[src/rtl/s16_loader_pkg.sv]
// Shared types and widths for the S16 boot-time program loader.
package s16_loader_pkg;

    localparam int BYTE_W  = 8;
    localparam int WORD_W  = 16;
    localparam int COUNT_W = 16;

    typedef enum logic [2:0] {
        ST_CNT_HI,
        ST_CNT_LO,
        ST_DATA_HI,
        ST_DATA_LO,
        ST_CSUM,
        ST_DONE,
        ST_ERR
    } state_t;

    function automatic logic is_rx_state(input state_t s);
        return !(s inside {ST_DONE, ST_ERR});
    endfunction

endpackage

[src/rtl/s16_loader_csum.sv]
// 8-bit running byte sum with synchronous clear and add-enable.
module s16_loader_csum
    import s16_loader_pkg::*;
(
    input  logic              clk,
    input  logic              clr,
    input  logic              add_en,
    input  logic [BYTE_W-1:0] din,
    output logic [BYTE_W-1:0] sum
);

    always_ff @(posedge clk) begin
        if (clr) begin
            sum <= '0;
        end else if (add_en) begin
            sum <= sum + din;
        end
    end

endmodule

[src/rtl/s16_prog_loader.sv]
// Byte-stream program loader for the S16 core; holds the core in reset until loaded.
// Optional trailing checksum byte enabled by S16_LOADER_CHECKSUM_EN.
module s16_prog_loader
    import s16_loader_pkg::*;
#(
    parameter int ADDR_W = 8
) (
    input  logic              clk,
    input  logic              reset,
    input  logic              rx_valid,
    input  logic [BYTE_W-1:0] rx_data,
    output logic              rx_ready,
    output logic              imem_we,
    output logic [ADDR_W-1:0] imem_addr,
    output logic [WORD_W-1:0] imem_wdata,
    output logic              cpu_reset,
    output logic              load_done,
    output logic              load_err
);

    localparam logic [32:0] CAP = 33'd1 << ADDR_W;

`ifdef S16_LOADER_CHECKSUM_EN
    localparam state_t TAIL = ST_CSUM;
`else
    localparam state_t TAIL = ST_DONE;
`endif

    state_t              state;
    state_t              state_nx;
    logic [BYTE_W-1:0]   hi_q;
    logic [COUNT_W-1:0]  left_q;
    logic [ADDR_W-1:0]   addr_q;
    logic [COUNT_W-1:0]  cnt;
    logic                xfer;
    logic                oversize;
    logic                last_word;
    logic                csum_ok;

    assign xfer      = rx_valid & rx_ready;
    assign cnt       = {hi_q, rx_data};
    assign oversize  = 33'(cnt) > CAP;
    assign last_word = left_q == COUNT_W'(1);

`ifdef S16_LOADER_CHECKSUM_EN
    logic [BYTE_W-1:0] sum;

    s16_loader_csum u_csum (
        .clk    (clk),
        .clr    (reset),
        .add_en (xfer && state != ST_CSUM),
        .din    (rx_data),
        .sum    (sum)
    );

    assign csum_ok = rx_data == sum;
`else
    assign csum_ok = 1'b1;
`endif

    always_comb begin
        state_nx = state;
        unique case (state)
            ST_CNT_HI: begin
                if (xfer) state_nx = ST_CNT_LO;
            end
            ST_CNT_LO: begin
                if (xfer) begin
                    if (oversize)         state_nx = ST_ERR;
                    else if (cnt == '0)   state_nx = TAIL;
                    else                  state_nx = ST_DATA_HI;
                end
            end
            ST_DATA_HI: begin
                if (xfer) state_nx = ST_DATA_LO;
            end
            ST_DATA_LO: begin
                if (xfer) state_nx = last_word ? TAIL : ST_DATA_HI;
            end
            ST_CSUM: begin
                if (xfer) state_nx = csum_ok ? ST_DONE : ST_ERR;
            end
            ST_DONE: state_nx = ST_DONE;
            ST_ERR:  state_nx = ST_ERR;
            default: state_nx = ST_ERR;
        endcase
    end

    // Status outputs are registered from the next state so they align with it.
    always_ff @(posedge clk) begin
        if (reset) begin
            state      <= ST_CNT_HI;
            hi_q       <= '0;
            left_q     <= '0;
            addr_q     <= '0;
            rx_ready   <= 1'b1;
            imem_we    <= 1'b0;
            imem_addr  <= '0;
            imem_wdata <= '0;
            cpu_reset  <= 1'b1;
            load_done  <= 1'b0;
            load_err   <= 1'b0;
        end else begin
            state     <= state_nx;
            rx_ready  <= is_rx_state(state_nx);
            cpu_reset <= state_nx != ST_DONE;
            load_done <= state_nx == ST_DONE;
            load_err  <= state_nx == ST_ERR;
            imem_we   <= 1'b0;
            if (xfer && (state == ST_CNT_HI || state == ST_DATA_HI)) begin
                hi_q <= rx_data;
            end
            if (xfer && state == ST_CNT_LO) begin
                left_q <= cnt;
            end
            if (xfer && state == ST_DATA_LO) begin
                imem_we    <= 1'b1;
                imem_addr  <= addr_q;
                imem_wdata <= {hi_q, rx_data};
                addr_q     <= addr_q + ADDR_W'(1);
                left_q     <= left_q - COUNT_W'(1);
            end
        end
    end

endmodule

[config.mk]
export PLATFORM = asap7
export DESIGN_NAME = s16_prog_loader
export DESIGN_NICKNAME = d
export VERILOG_FILES = /design/src/rtl/s16_loader_pkg.sv /design/src/rtl/s16_loader_csum.sv /design/src/rtl/s16_prog_loader.sv
export SDC_FILE = /design/constraint.sdc
export NUM_CORES = 1
export LEC_CHECK = 0
export BUFFER_PORTS_ARGS = -buffer_cell BUFx2_ASAP7_75t_R
export CORE_MARGIN = 1
export CORE_UTILIZATION = 53
export CORNER = WC
export CTS_BUF_LIST = BUFx16f_ASAP7_75t_R
export DETAILED_ROUTE_END_ITERATION = 12
export PLACE_DENSITY = 0.76
export SLEW_MARGIN = 40
export SYNTH_ARGS = -nofsm -noshare
export SYNTH_HDL_FRONTEND = slang
export SYNTH_HIERARCHICAL = 1
export SYNTH_MINIMUM_KEEP_SIZE = 0
export SYNTH_SLANG_ARGS = --single-unit
[constraint.sdc]
# times in ps, capacitances in fF
create_clock -name clk -period 450 [get_ports clk]
set_clock_uncertainty 15 [all_clocks]
set_input_delay 67.5 -clock clk [delete_from_list [all_inputs] [get_ports clk]]
set_output_delay 67.5 -clock clk [all_outputs]
set_load 1 [all_outputs]
[asap7_excerpts/config.mk]
# Excerpt of asap7/config.mk
# A value set with ?= is a default, which the design's own settings replace.
export DONT_USE_CELLS          = *x1p*_ASAP7* *xp*_ASAP7*
export DONT_USE_CELLS          += SDF* ICG*
export IO_PLACER_H             ?= M4
export IO_PLACER_V             ?= M5
export PLACE_DENSITY ?= 0.60
export MIN_ROUTING_LAYER       ?= M2
export MIN_CLK_ROUTING_LAYER   ?= M4
export MAX_ROUTING_LAYER       ?= M7
[asap7_excerpts/tech.lef]
# Excerpt of asap7/lef/asap7_tech_1x_201209.lef
LAYER M1
  TYPE ROUTING ;
  DIRECTION VERTICAL ;
  PITCH 0.036 ;
  WIDTH 0.018 ;
END M1
LAYER M2
  TYPE ROUTING ;
  DIRECTION HORIZONTAL ;
  WIDTH 0.018 ;
  PITCH 0.045 0.036 ;
END M2
LAYER M3
  TYPE ROUTING ;
  DIRECTION VERTICAL ;
  PITCH 0.036 ;
  WIDTH 0.018 ;
END M3
LAYER M4
  TYPE ROUTING ;
  DIRECTION HORIZONTAL ;
  PITCH 0.048 ;
  WIDTH 0.024 ;
END M4
LAYER M5
  TYPE ROUTING ;
  DIRECTION VERTICAL ;
  PITCH 0.048 ;
  WIDTH 0.024 ;
END M5
LAYER M6
  TYPE ROUTING ;
  DIRECTION HORIZONTAL ;
  PITCH 0.064 ;
  WIDTH 0.032 ;
END M6
LAYER M7
  TYPE ROUTING ;
  DIRECTION VERTICAL ;
  PITCH 0.064 ;
  WIDTH 0.032 ;
  TYPE ROUTING ;
  DIRECTION VERTICAL ;
END M7
# Excerpt of asap7/lef/asap7sc7p5t_28_R_1x_220121a.lef
SITE asap7sc7p5t
  CLASS CORE ;
  SIZE 0.054 BY 0.270 ;
END asap7sc7p5t
[asap7_excerpts/setRC.tcl]
# Excerpt of asap7/setRC.tcl
# kohm/um and fF/um, for estimates until the routed wires are extracted.
set_layer_rc -layer M2 -resistance 4.62311E-02 -capacitance 1.84542E-01
set_layer_rc -layer M3 -resistance 3.63251E-02 -capacitance 1.53955E-01
set_layer_rc -layer M4 -resistance 2.03083E-02 -capacitance 1.89434E-01
set_layer_rc -layer M5 -resistance 1.93005E-02 -capacitance 1.71593E-01
set_layer_rc -layer M6 -resistance 1.18619E-02 -capacitance 1.76146E-01
set_layer_rc -layer M7 -resistance 1.25311E-02 -capacitance 1.47030E-01
set_wire_rc -signal -resistance 3.23151E-02 -capacitance 1.73323E-01
set_wire_rc -clock -resistance 5.13971E-02 -capacitance 1.44549E-01
[asap7_excerpts/cells.lib]
/* An excerpt, not the whole library; the values are those that the flow read. Cells: for some kinds
   of gate, the type with the most total area after synthesis of run 1. Some cells of the worst
   setup path after layout of run 1 are included. Some of that path's arcs have their delay table,
   with only the index points near the path's slews and loads. Where several tables fit an arc's
   edges, the slowest sets its delay; tables that set no delay on this path are left out. Units and
   nominal conditions, the same in each file, are given once. Other cells, attributes and tables are
   omitted. */
/* asap7/lib/NLDM/asap7sc7p5t_AO_RVT_SS_nldm_211120.lib.gz */
library (asap7sc7p5t_AO_RVT_SS_nldm_211120) {
  delay_model : table_lookup;
  capacitive_load_unit (1,ff);
  leakage_power_unit : "1pW";
  time_unit : "1ps";
  voltage_unit : "1V";
  nom_temperature : 100;
  nom_voltage : 0.63;
  operating_conditions (PVT_0P63V_100C) {
    process : 1;
    temperature : 100;
    voltage : 0.63;
  }
  lu_table_template (delay_template_7x7_x1) {
    variable_1 : input_net_transition;
    variable_2 : total_output_net_capacitance;
  }
  cell (AO21x1_ASAP7_75t_R) {
    area : 0.08748;
    pin (Y) {
      direction : output;
      function : "(A1 * A2) + (B)";
      max_capacitance : 46.08;
      timing () {
        related_pin : "B";
        timing_sense : positive_unate;
        timing_type : combinational;
        when : "(!A1 * A2)";
        cell_rise (delay_template_7x7_x1) {
          index_1 ("10, 20, 40, 80");
          index_2 ("0.72, 1.44");
          values ( \
            "21.4816, 26.4092", \
            "25.0036, 29.9268", \
            "30.6768, 35.6699", \
            "38.6171, 43.681" \
          );
        }
      }
    }
    pin (A1) {
      direction : input;
      capacitance : 0.514506;
    }
    pin (A2) {
      direction : input;
      capacitance : 0.528252;
    }
    pin (B) {
      direction : input;
      capacitance : 0.529141;
    }
  }
}
/* asap7/lib/NLDM/asap7sc7p5t_INVBUF_RVT_SS_nldm_220122.lib.gz */
library (asap7sc7p5t_INVBUF_RVT_SS_nldm_211120) {
  cell (BUFx2_ASAP7_75t_R) {
    area : 0.0729;
    leakage_power () {
      value : 1885.9;
    }
    pin (Y) {
      direction : output;
      function : "A";
      max_capacitance : 92.16;
    }
    pin (A) {
      direction : input;
      capacitance : 0.5065;
    }
  }
}
/* asap7/lib/NLDM/asap7sc7p5t_OA_RVT_SS_nldm_211120.lib.gz */
library (asap7sc7p5t_OA_RVT_SS_nldm_211120) {
  cell (OA211x2_ASAP7_75t_R) {
    area : 0.11664;
    leakage_power () {
      value : 2244.72;
    }
    pin (Y) {
      direction : output;
      function : "(A1 * B * C) + (A2 * B * C)";
      max_capacitance : 92.16;
    }
    pin (A1) {
      direction : input;
      capacitance : 0.452518;
    }
    pin (A2) {
      direction : input;
      capacitance : 0.481403;
    }
    pin (B) {
      direction : input;
      capacitance : 0.364942;
    }
    pin (C) {
      direction : input;
      capacitance : 0.375156;
    }
  }
}
/* asap7/lib/NLDM/asap7sc7p5t_SEQ_RVT_SS_nldm_220123.lib */
library (asap7sc7p5t_SEQ_RVT_SS_nldm_220123) {
  lu_table_template (delay_template_7x7) {
    variable_1 : input_net_transition;
    variable_2 : total_output_net_capacitance;
  }
  cell (DFFHQNx1_ASAP7_75t_R) {
    area : 0.2916;
    leakage_power () {
      value : 3148.24;
    }
    pin (QN) {
      direction : output;
      function : "IQN";
      max_capacitance : 46.08;
      timing () {
        related_pin : "CLK";
        timing_sense : non_unate;
        timing_type : rising_edge;
        cell_fall (delay_template_7x7) {
          index_1 ("10, 20");
          index_2 ("1.44, 2.88");
          values ( \
            "79.0601, 92.1511", \
            "82.6789, 95.7604" \
          );
        }
      }
    }
    pin (CLK) {
      direction : input;
      capacitance : 0.446638;
    }
    pin (D) {
      direction : input;
      capacitance : 0.524726;
    }
    ff (IQN,IQNN) {
      clocked_on : "CLK";
      next_state : "!D";
    }
  }
}
/* asap7/lib/NLDM/asap7sc7p5t_SIMPLE_RVT_SS_nldm_211120.lib.gz */
library (asap7sc7p5t_SIMPLE_RVT_SS_nldm_211120) {
  lu_table_template (delay_template_7x7_x1) {
    variable_1 : input_net_transition;
    variable_2 : total_output_net_capacitance;
  }
  cell (AND5x1_ASAP7_75t_R) {
    area : 0.11664;
    pin (Y) {
      direction : output;
      function : "(A * B * C * D * E)";
      max_capacitance : 368.64;
      timing () {
        related_pin : "B";
        timing_sense : positive_unate;
        timing_type : combinational;
        cell_rise (delay_template_7x7_x1) {
          index_1 ("10, 20, 40");
          index_2 ("5.76, 11.52");
          values ( \
            "88.1999, 125.965", \
            "90.4153, 128.225", \
            "95.0646, 132.838" \
          );
        }
      }
    }
    pin (A) {
      direction : input;
      capacitance : 0.481024;
    }
    pin (B) {
      direction : input;
      capacitance : 0.433086;
    }
    pin (C) {
      direction : input;
      capacitance : 0.431762;
    }
    pin (D) {
      direction : input;
      capacitance : 0.431474;
    }
    pin (E) {
      direction : input;
      capacitance : 0.469494;
    }
  }
  cell (NAND2x1_ASAP7_75t_R) {
    area : 0.08748;
    leakage_power () {
      value : 1019.9;
    }
    pin (Y) {
      direction : output;
      function : "(!A) + (!B)";
      max_capacitance : 46.08;
      timing () {
        related_pin : "B";
        timing_sense : negative_unate;
        timing_type : combinational;
        cell_fall (delay_template_7x7_x1) {
          index_1 ("10, 20, 40, 80");
          index_2 ("0.72, 1.44, 2.88");
          values ( \
            "10.6959, 13.9157, 20.2713", \
            "13.6523, 17.3212, 23.6727", \
            "17.6222, 22.6604, 30.5918", \
            "22.5577, 29.4689, 40.4363" \
          );
        }
      }
    }
    pin (A) {
      direction : input;
      capacitance : 0.924899;
    }
    pin (B) {
      direction : input;
      capacitance : 0.924444;
    }
  }
}
Cells and area after synthesis of run 1, for the excerpt's cell types

Cells by type:

| cell type        | number | area of all instances (sq um) |
|---|---|---|
| DFFHQNx1         | 64     | 18.662 |
| OA211x2          | 36     | 4.199 |
| BUFx2            | 52     | 3.791 |
| NAND2x1          | 36     | 3.149 |
| AO21x1           | 19     | 1.662 |
| AND5x1           | 6      | 0.700 |
| other types (26) | 181    | 15.746 |
| all cells        | 394    | 47.910 |

Cell delays on the worst setup path of the routed design of run 1

Extracted parasitics: loads include the wires, and delays are computed at the effective capacitance, not at the whole load.

Path kind: flip-flop to flip-flop
Launch clock arrival: 63.8 ps

Arcs:

| cell type | pins      | transitions  | wire delay to the input (ps) | input transition (ps) | output load (fF) | cell delay (ps) |
|---|---|---|---|---|---|---|
| DFFHQNx1  | CLK -> QN | rise -> fall | 0.0                          | 14.1                  | 1.44             | 80.5 |
| BUFx2     | A -> Y    | fall -> fall | 0.1                          | 39.9                  | 2.68             | 43.8 |
| INVx2     | A -> Y    | fall -> rise | 0.3                          | 21.6                  | 1.28             | 14.2 |
| AND5x1    | B -> Y    | rise -> rise | 0.1                          | 15.1                  | 2.57             | 68.3 |
| BUFx2     | A -> Y    | rise -> rise | 0.1                          | 50.9                  | 7.93             | 61.0 |
| AND4x1    | D -> Y    | rise -> rise | 1.1                          | 64.5                  | 0.59             | 51.9 |
| AO21x1    | B -> Y    | rise -> rise | 0.0                          | 22.4                  | 0.99             | 27.5 |
| NAND2x1   | B -> Y    | rise -> fall | 0.1                          | 22.2                  | 0.42             | 12.5 |
| OA211x2   | B -> Y    | fall -> fall | 0.0                          | 18.5                  | 0.62             | 53.5 |

Arrival: 479.0 ps
Data required time: 489.1 ps
Path slack: 10.1 ps

==> results.sh, run 1 <==
export IMPL_status="finished clean"
export IMPL_place_area_um2=51.7
export IMPL_dr_total_vias=3449
export IMPL_period_minus_slack_ps=440
export IMPL_vias_per_cell=6.83
export IMPL_yosysUniqueCellTypes=32
export IMPL_synth_fa_ha_area_share_pct=0
export IMPL_track_usage_pct=8.66
export IMPL_power_density_mw_per_mm2=7620
export IMPL_nets=444
export IMPL_drc=0
export IMPL_synth_area_per_cell_um2=0.122
export IMPL_layout_commonest_cell="BUFx2"
export IMPL_dieHeight_um=11.5
export IMPL_grt_pass1_wl_um=1490
export IMPL_tns_ps=0
export IMPL_die_w_um=11.5
export IMPL_clk_latency_ps=64
export IMPL_grt_max_degree=33
export IMPL_grt_pass1_vias=3146
export IMPL_final_layout_size_suffix_gt1_share_pct=39.8
export IMPL_wl_m4_um=96
export IMPL_core_area_um2=86.8
export IMPL_cts_buffers=9
export IMPL_cts_sinks=64
export IMPL_synth_comb_area_leader="compound AO/OA/AOI/OAI gates"
export IMPL_fill_cells=437
export IMPL_fin_crit_sh_pct=97.7
export IMPL_drv_slew=0
export IMPL_path_max_fanout=10
export IMPL_clkTransAtPathRegs_ps=14
export IMPL_initial_utilization_pct=55.2
export IMPL_final_antenna_net_count=0
export IMPL_ios=40
export IMPL_ys_warn_count=32
export IMPL_htree_levels=3
export IMPL_synthArstFlopShare_pct=0
export IMPL_syn_num_nets=405
export IMPL_hold_buffers=0
export IMPL_synth_seq_cells=64
export IMPL_timing_fmax_ghz=2.27
export IMPL_p_leak_nw=751
export IMPL_synth_main_ff_cell="DFFHQNx1"
export IMPL_cts_root_buf="BUFx16f"
export IMPL_cp_required_ps=489
export IMPL_whs_ps=45.6
export IMPL_layout_common_cells="BUFx2 (80), DFFHQNx1 (64), INVx1 (55), NAND2x1 (36), OA211x2 (36)"
export IMPL_crit_path_start_kind="register"
export IMPL_grt_ovfl_total=0
export IMPL_synth_xor_area_share_pct=0.700
export IMPL_n_antenna_cell=0
export IMPL_max_cap_violations=0
export IMPL_worstMarginPinSlew_ps=136
export IMPL_hold_viol=0
export IMPL_gp_congestion=0.556
export IMPL_end_kind="register"
export IMPL_dr_wl_m3_um=450
export IMPL_final_area_um2=55.1
export IMPL_crit_arrival_ps=479
export IMPL_hp_class="in -> reg"
export IMPL_syn_inst=394
export IMPL_peakVddDrop_v=0.00270
export IMPL_dp_hpwl_um=677
export IMPL_drtIter0Drc=111
export IMPL_core_rowCount=34
export IMPL_io_buffers=39
export IMPL_yosys_area_share_simple_pct=22.4
export IMPL_areaGrowthSynthToFinish_pct=15.1
export IMPL_wire_per_inst_um=1.84
export IMPL_m2Wirelength_um=354
export IMPL_worstSetupPathType="reg -> reg"
export IMPL_max_slew_margin_pct=57.4
export IMPL_cts_tree="built"
export IMPL_synth_seq_area_share_pct=39.0
export IMPL_routed_wirelength_um=931
export IMPL_first_pass_iters=4
export IMPL_synth_area_um2=47.9
export IMPL_synth_compound_area_share_pct=23.6
export IMPL_cts_buffer_depth=2
export IMPL_die_area_um2=132
export IMPL_setup_violations=0
[logic make-up (layout without fill, tap and decap cells)]
| family | after synthesis | in the layout |
|---|---|---|
| and+or+nand+nor | 115 | 115 |
| buffers and inverters | 115 | 158 |
| AOI/OAI and AO/OA | 98 | 98 |
| DFF | 64 | 64 |
| xor gates and xnor gates | 2 | 2 |
[metal layers]
metal	share of wire (%)	global-route usage, %	up-vias
M7	0	0	-
M6	0	0	0
M5	3.1	3.06	0
M4	10	2.18	41
M3	48	17.1	185
M2	38	19.9	1840
M1	-	-	1383
[critical path: stages, from the launching register on]
cell      delay, ps
DFFHQNx1         81
BUFx2            44
INVx2            14
AND5x1           68
BUFx2            61
AND4x1           52
AO21x1           28
NAND2x1          12
OA211x2          54
[through the flow]
stage	util, %	instances	total power (W)	setup slack [ps]
final	63.5	505	0.000420	10.1
after detailed placement	59.6	488	0.000251	4.66
after global placement	59.6	488	0.000250	10.7
after global routing	63.5	505	0.000429	-0.0704
after floorplan	-	394	0.000238	-9.52
after CTS	63.3	503	0.000418	6.45
[worst paths after layout]
path | from | end | slack [ps] | depth (start not counted)
worst min register to register | addr_q[0] | addr_q[0] | 88 | 2
worst max register to register | state[1] | left_q[9] | 10 | 8
worst min-delay path | reset | left_q[14] | 46 | 2
worst max-delay path | state[1] | left_q[9] | 10 | 8
[repair_timing]
action | CTS | global route
setup buffers | 0 | 2
gates resized for setup | 1 | 2
endpoints found under the setup margin | 9 | 5
pin swaps | 0 | 4
[cell usage after synthesis, drive strengths merged (4+ instances only)]
library cell,number,area [um^2]
OA21,11,1.12
DFFHQN,64,18.7
AND3,16,1.40
OAI21,8,0.933
OA211,36,4.20
AND5,7,0.991
AND2,16,1.40
OR2,4,0.350
AOI21,7,0.816
BUF,56,4.26
AND4,9,0.919
NAND2,36,3.15
INV,59,2.62
NOR2,14,1.22
OR4,6,0.612
OR3,5,0.437
AO21,19,1.66
AO221,4,0.583
[cell type report]
class                      count  area, um^2  area share, %
sequential                    64        18.7           33.9
timing repair buffer          84        6.21           11.3
clock buffer                   9        2.89           5.24
inverter                      59        2.65           4.81
tap                           68        1.98           3.60
multi-input combinational    215        22.4           40.6
clock inverter                 6       0.365          0.661
[sequential cells by signal, indices dropped and copies added (netlist names)]
| register | cells |
|---|---|
| load_err | 1 |
| left_q | 16 |
| imem_wdata | 16 |
| imem_addr | 8 |
| state | 3 |
| hi_q | 8 |
| cpu_reset | 1 |
| load_done | 1 |
| rx_ready | 1 |
| addr_q | 8 |
| imem_we | 1 |
[power by group]
part / switching (W) / total [W] / internal [W]
combinational: 0.0000485 / 0.0000941 / 0.0000451
sequential: 0.00000726 / 0.000157 / 0.000150
clock: 0.0000587 / 0.000169 / 0.000110
total: 0.000115 / 0.000420 / 0.000305
Power figures use the tool's default switching activity.
==> inputs of run 2 (changes only) <==
REMOVE_ABC_BUFFERS = 1   (was unset)
==> run 2 against run 1 <==
  * Die area did not move
  * First-iteration DRC count grew 18%
  * Register-to-register slack about the same
  * Sequential power about the same
  * Cell area decreased by 0.37%
  * Total power up 2.8%
  * Largest cell class unchanged
  * Largest power group unchanged
  * Highest routed layer unchanged
==> results.sh, run 2 (same netlist as run 1, synthesis figures left out) <==
export IMPL_status="finished clean"
export IMPL_power_density_mw_per_mm2=7860
export IMPL_hold_depth=2
export IMPL_cts_sinks=64
export IMPL_max_cap_violations=0
export IMPL_core_rowCount=34
export IMPL_layout_common_cells="BUFx2 (67), DFFHQNx1 (64), INVx1 (56), NAND2x1 (36), OA211x2 (36)"
export IMPL_setup_violations=0
export IMPL_dp_hpwl_um=640
export IMPL_end_kind="register"
export IMPL_max_slew_margin_pct=62.0
export IMPL_place_area_um2=51.0
export IMPL_timing_fmax_ghz=2.27
export IMPL_worstSetupPathType="reg -> reg"
export IMPL_die_area_um2=132
export IMPL_final_cell_count_no_fill=494
export IMPL_hold_buffers=0
export IMPL_core_area_um2=86.8
export IMPL_hold_viol=0
export IMPL_cts_root_buf="BUFx16f"
export IMPL_n_antenna_cell=0
export IMPL_clk_latency_ps=65
export IMPL_p_leak_nw=756
export IMPL_whs_ps=43.9
export IMPL_drc=0
export IMPL_cts_tree="built"
export IMPL_pwr_share_comb_pct=21.3
export IMPL_hp_class="in -> reg"
export IMPL_dieHeight_um=11.5
export IMPL_final_area_um2=54.9
export IMPL_clkTransAtPathRegs_ps=14
export IMPL_rsz0062_at_grt="false"
export IMPL_drv_slew=0
export IMPL_ios=40
export IMPL_post_cts_setup_buffers=0
export IMPL_switching_power_w=0.000116
export IMPL_r2r_start="left_q[4]"
export IMPL_period_minus_slack_ps=441
export IMPL_setup_ws_ps=9.42
export IMPL_cts_buffer_depth=2
export IMPL_grt_pass1_wl_um=1450
export IMPL_initial_utilization_pct=55.2
export IMPL_worstMarginPinSlew_ps=121
export IMPL_htree_levels=3
export IMPL_dr_total_vias=3424
export IMPL_fin_crit_sh_pct=97.9
export IMPL_p_int_w=0.000315
export IMPL_swShare_pct=26.8
export IMPL_track_usage_pct=8.43
export IMPL_final_antenna_net_count=0
export IMPL_hold_path_endpoint="left_q[14]"
export IMPL_placedCellCount=477
export IMPL_path_max_fanout=3
export IMPL_nets=432
export IMPL_cts_buffers=9
export IMPL_dp_slack_ps=6.27
export IMPL_areaGrowthSynthToFinish_pct=14.6
export IMPL_routed_wirelength_um=921
export IMPL_first_pass_iters=3
export IMPL_crit_arrival_ps=482
export IMPL_vias_per_cell=6.93
export IMPL_rr_worst_depth=6
export IMPL_finalPower_w=0.000432
export IMPL_clockPowerShare_pct=42.5
export IMPL_crit_path_start_kind="register"
export IMPL_io_buffers=39
export IMPL_grt_ovfl_total=0
export IMPL_gp_congestion=0.556
export IMPL_p_seq_share_pct=36.3
export IMPL_top_regs="imem_wdata (16), left_q (16)"
export IMPL_ff2ff_setup_slack_ps=9
export IMPL_die_w_um=11.5
export IMPL_final_layout_size_suffix_gt1_share_pct=38.5
export IMPL_grt_max_degree=52
export IMPL_r2r_end="rx_ready"
export IMPL_layout_commonest_cell="BUFx2"
export IMPL_peakVddDrop_v=0.00321
export IMPL_hold_start="reset"
export IMPL_drtIter0Drc=131
export IMPL_cp_required_ps=491
export IMPL_grt_pass1_vias=3032
export IMPL_wire_per_inst_um=1.86
==> run 2: changes by cell type in the layout (fill, tap and decap cells not counted), sizes merged <==
cell and change:
BUF -11
==> run 2: cell type report <==
type / count / area (um^2)
clock buffer: 10 / 3.21
clock inverter: 6 / 0.394
fill: 476 / 31.8
inverter: 59 / 2.64
multi-input combinational: 215 / 22.6
sequential: 64 / 18.7
tap: 68 / 1.98
timing repair buffer: 72 / 5.48
==> run 2: per-layer routing <==
metal	GRT usage (%)	up-vias	part of all wire [%]	routed length [um]
M7	0	-	0	0
M6	0	0	0	0
M5	2.60	0	2.3	21
M4	2.81	23	10	95
M3	15.5	204	47	431
M2	20.6	1837	40	372
M1	-	1360	-	-
==> run 2: what timing repair did <==
| item | 4_1_cts | 5_1_grt |
|---|---|---|
| hold endpoints to repair | 0 | 0 |
| endpoints found under the setup margin | 0 | 3 |
| gates resized for setup | 0 | 3 |
==> run 2: metrics by stage <==
stage | utilization [%] | TNS [ps]
2_1_floorplan | - | -4372
6_report | 63.3 | 0
4_1_cts | 62.9 | 0
3_3_place_gp | 58.8 | 0
5_1_grt | 63.3 | 0
3_5_place_dp | 58.8 | 0
==> run 2: worst max-delay path by stage <==
stage	from	end	cells past startpoint
6_report	left_q[4]	rx_ready	6
5_1_grt	left_q[3]	rx_ready	6
4_1_cts	state[1]	left_q[9]	8
3_5_place_dp	rx_valid	addr_q[5]	7
3_3_place_gp	rx_valid	addr_q[5]	7
2_1_floorplan	state[1]	load_done	6
==> run 2: worst max-delay path, stage by stage, from the launching register on <==
cell and delay (ps):
DFFHQNx1 78, AND4x2 63, AND5x1 68, AND5x2 69, AOI211x1 26, OR4x1 77
OA21x2 35
==> run 2: power by group through the flow <==
stage                     Sequential, W  Combinational, W  Clock, W
after floorplan                0.000163         0.0000654         0
after global placement         0.000160         0.0000892         0
after detailed placement       0.000160         0.0000904         0
after CTS                      0.000157         0.0000908  0.000184
after global routing           0.000157         0.0000962  0.000189
final                          0.000157         0.0000918  0.000183
==> inputs of run 3 (changes only) <==
CORE_MARGIN = 2   (was 1)
MAX_ROUTING_LAYER = M5   (was unset)
TNS_END_PERCENT = 1   (was unset)
==> run 3 against run 2 <==
  * Flip-flop and latch count unchanged
  * Critical path depth unchanged
  * Count of clock-buffer cells in the layout unchanged
  * Clock power up 3%
  * Hold slack better by 3.6 ps
  * Via count up 0.44%
  * Sequential share of layout area down 0.23 points
  * Combinational power up 1%
  * Register-to-register slack worse by 2 ps
  * Core utilization up 0.44 points
  * Largest cell class unchanged
==> results.sh, run 3 (same netlist as run 1, synthesis figures left out) <==
export IMPL_place_area_um2=51.3
export IMPL_final_layout_size_suffix_gt1_share_pct=39.4
export IMPL_hp_class="in -> reg"
export IMPL_grt_pass1_vias=3151
export IMPL_cp_required_ps=492
export IMPL_end_kind="register"
export IMPL_first_pass_iters=4
export IMPL_peakVddDrop_v=0.00378
export IMPL_worstSetupPathType="reg -> reg"
export IMPL_initial_utilization_pct=55.2
export IMPL_dp_hpwl_um=690
export IMPL_cts_buffer_depth=2
export IMPL_pwr_share_comb_pct=21.2
export IMPL_cts_tree="built"
export IMPL_clockPowerShare_pct=42.9
export IMPL_crit_arrival_ps=485
export IMPL_multiInputGateArea_um2=22.6
export IMPL_drtIter0Drc=148
export IMPL_rr_worst_depth=6
export IMPL_vias_per_cell=6.89
export IMPL_die_area_um2=182
export IMPL_final_antenna_net_count=0
export IMPL_path_delay_family="simple AND/OR/NAND/NOR gates"
export IMPL_routed_wirelength_um=959
export IMPL_max_slew_margin_pct=63.5
export IMPL_wire_per_inst_um=1.92
export IMPL_switching_power_w=0.000120
export IMPL_hold_depth=2
export IMPL_dieHeight_um=13.5
export IMPL_hold_buffers=0
export IMPL_dr_total_vias=3439
export IMPL_p_int_w=0.000317
export IMPL_fin_crit_sh_pct=98.4
export IMPL_cts_sinks=64
export IMPL_core_area_um2=86.8
export IMPL_grt_pass1_wl_um=1510
export IMPL_hold_viol=0
export IMPL_layout_common_cells="BUFx2 (75), DFFHQNx1 (64), INVx1 (55), NAND2x1 (36), OA211x2 (36)"
export IMPL_areaGrowthSynthToFinish_pct=15.4
export IMPL_path_depth=6
export IMPL_htree_levels=3
export IMPL_track_usage_pct=8.38
export IMPL_p_leak_nw=757
export IMPL_layout_commonest_cell="BUFx2"
export IMPL_drc=0
export IMPL_period_minus_slack_ps=443
export IMPL_swShare_pct=27.4
export IMPL_worstMarginPinSlew_ps=117
export IMPL_final_area_um2=55.3
export IMPL_nets=437
export IMPL_cpPeakStageDelay_ps=86
export IMPL_seqCellArea_um2=18.7
export IMPL_path_cells="AND5x1, AND2x2, AND5x2, AOI211x1, OR4x1, OA21x2"
export IMPL_power_density_mw_per_mm2=7920
export IMPL_path_max_fanout=4
export IMPL_clkTransAtPathRegs_ps=15
export IMPL_worst_path_buf_inv=0
export IMPL_status="finished clean"
export IMPL_core_rowCount=34
export IMPL_max_cap_violations=0
export IMPL_crit_path_start_kind="register"
export IMPL_grt_max_degree=29
export IMPL_top_regs="imem_wdata (16), left_q (16)"
export IMPL_drv_slew=0
export IMPL_tns_ps=0
export IMPL_gp_congestion=0.632
export IMPL_crit_slowest_cell="DFFHQNx1"
export IMPL_grt_ovfl_total=0
export IMPL_setup_violations=0
export IMPL_p_seq_share_pct=35.9
export IMPL_ios=40
export IMPL_cts_buffers=9
export IMPL_fill_cells=483
export IMPL_io_buffers=39
export IMPL_timing_fmax_ghz=2.26
export IMPL_cts_root_buf="BUFx16f"
export IMPL_n_antenna_cell=0
export IMPL_die_w_um=13.5
export IMPL_clk_latency_ps=66
[run 3: path summary, 6_finish.rpt]
kind         slack (ps)  startpoint            end
max                   7  left_q[11]       rx_ready
min                  48  rx_data[3]  imem_wdata[3]
max reg2reg           7  left_q[11]       rx_ready
min reg2reg          82   addr_q[0]      addr_q[0]
[run 3: per-layer routing]
layer / vias to the layer above / track usage (%) / routed length (um)
M1: 1369 / - / -
M2: 1853 / 13.8 / 364
M3: 193 / 12.8 / 472
M4: 24 / 3.28 / 106
M5: 0 / 1.43 / 15
M6: 0 / - / 0
M7: - / - / 0
[run 3: power by group through the flow]
stage	Combinational, W	Sequential, W	Clock, W
2_1_floorplan	0.0000654	0.000163	0
3_3_place_gp	0.0000890	0.000160	0
3_5_place_dp	0.0000898	0.000160	0
4_1_cts	0.0000907	0.000157	0.000189
5_1_grt	0.0000971	0.000157	0.000194
6_report	0.0000928	0.000157	0.000188
[run 3: repair_timing]
item,in CTS,in global routing
endpoints found under the setup margin,1,2
resized for setup,1,1
setup buffers,0,2
pin swaps,1,3
[run 3: area by class of cell]
class | count | area share (%)
Tap cell | 68 | 3.59
Inverter | 59 | 4.77
Timing Repair Buffer | 77 | 10.4
Sequential cell | 64 | 33.7
Clock buffer | 10 | 5.80
Multi-Input combinational cell | 215 | 40.8
Clock inverter | 6 | 0.896
[run 3: metrics by stage]
step	hold slack [ps]	instances	util [%]	total power, W	worst slack (ps)
after floorplan	43.8	338	-	0.000228	-213
after global placement	82.6	481	59.1	0.000249	14.6
after detailed placement	82.4	481	59.1	0.000250	6.33
after CTS	46.3	497	63.6	0.000437	7.09
after global routing	44.9	499	63.7	0.000449	-1.69
final	47.5	499	63.7	0.000438	7.37
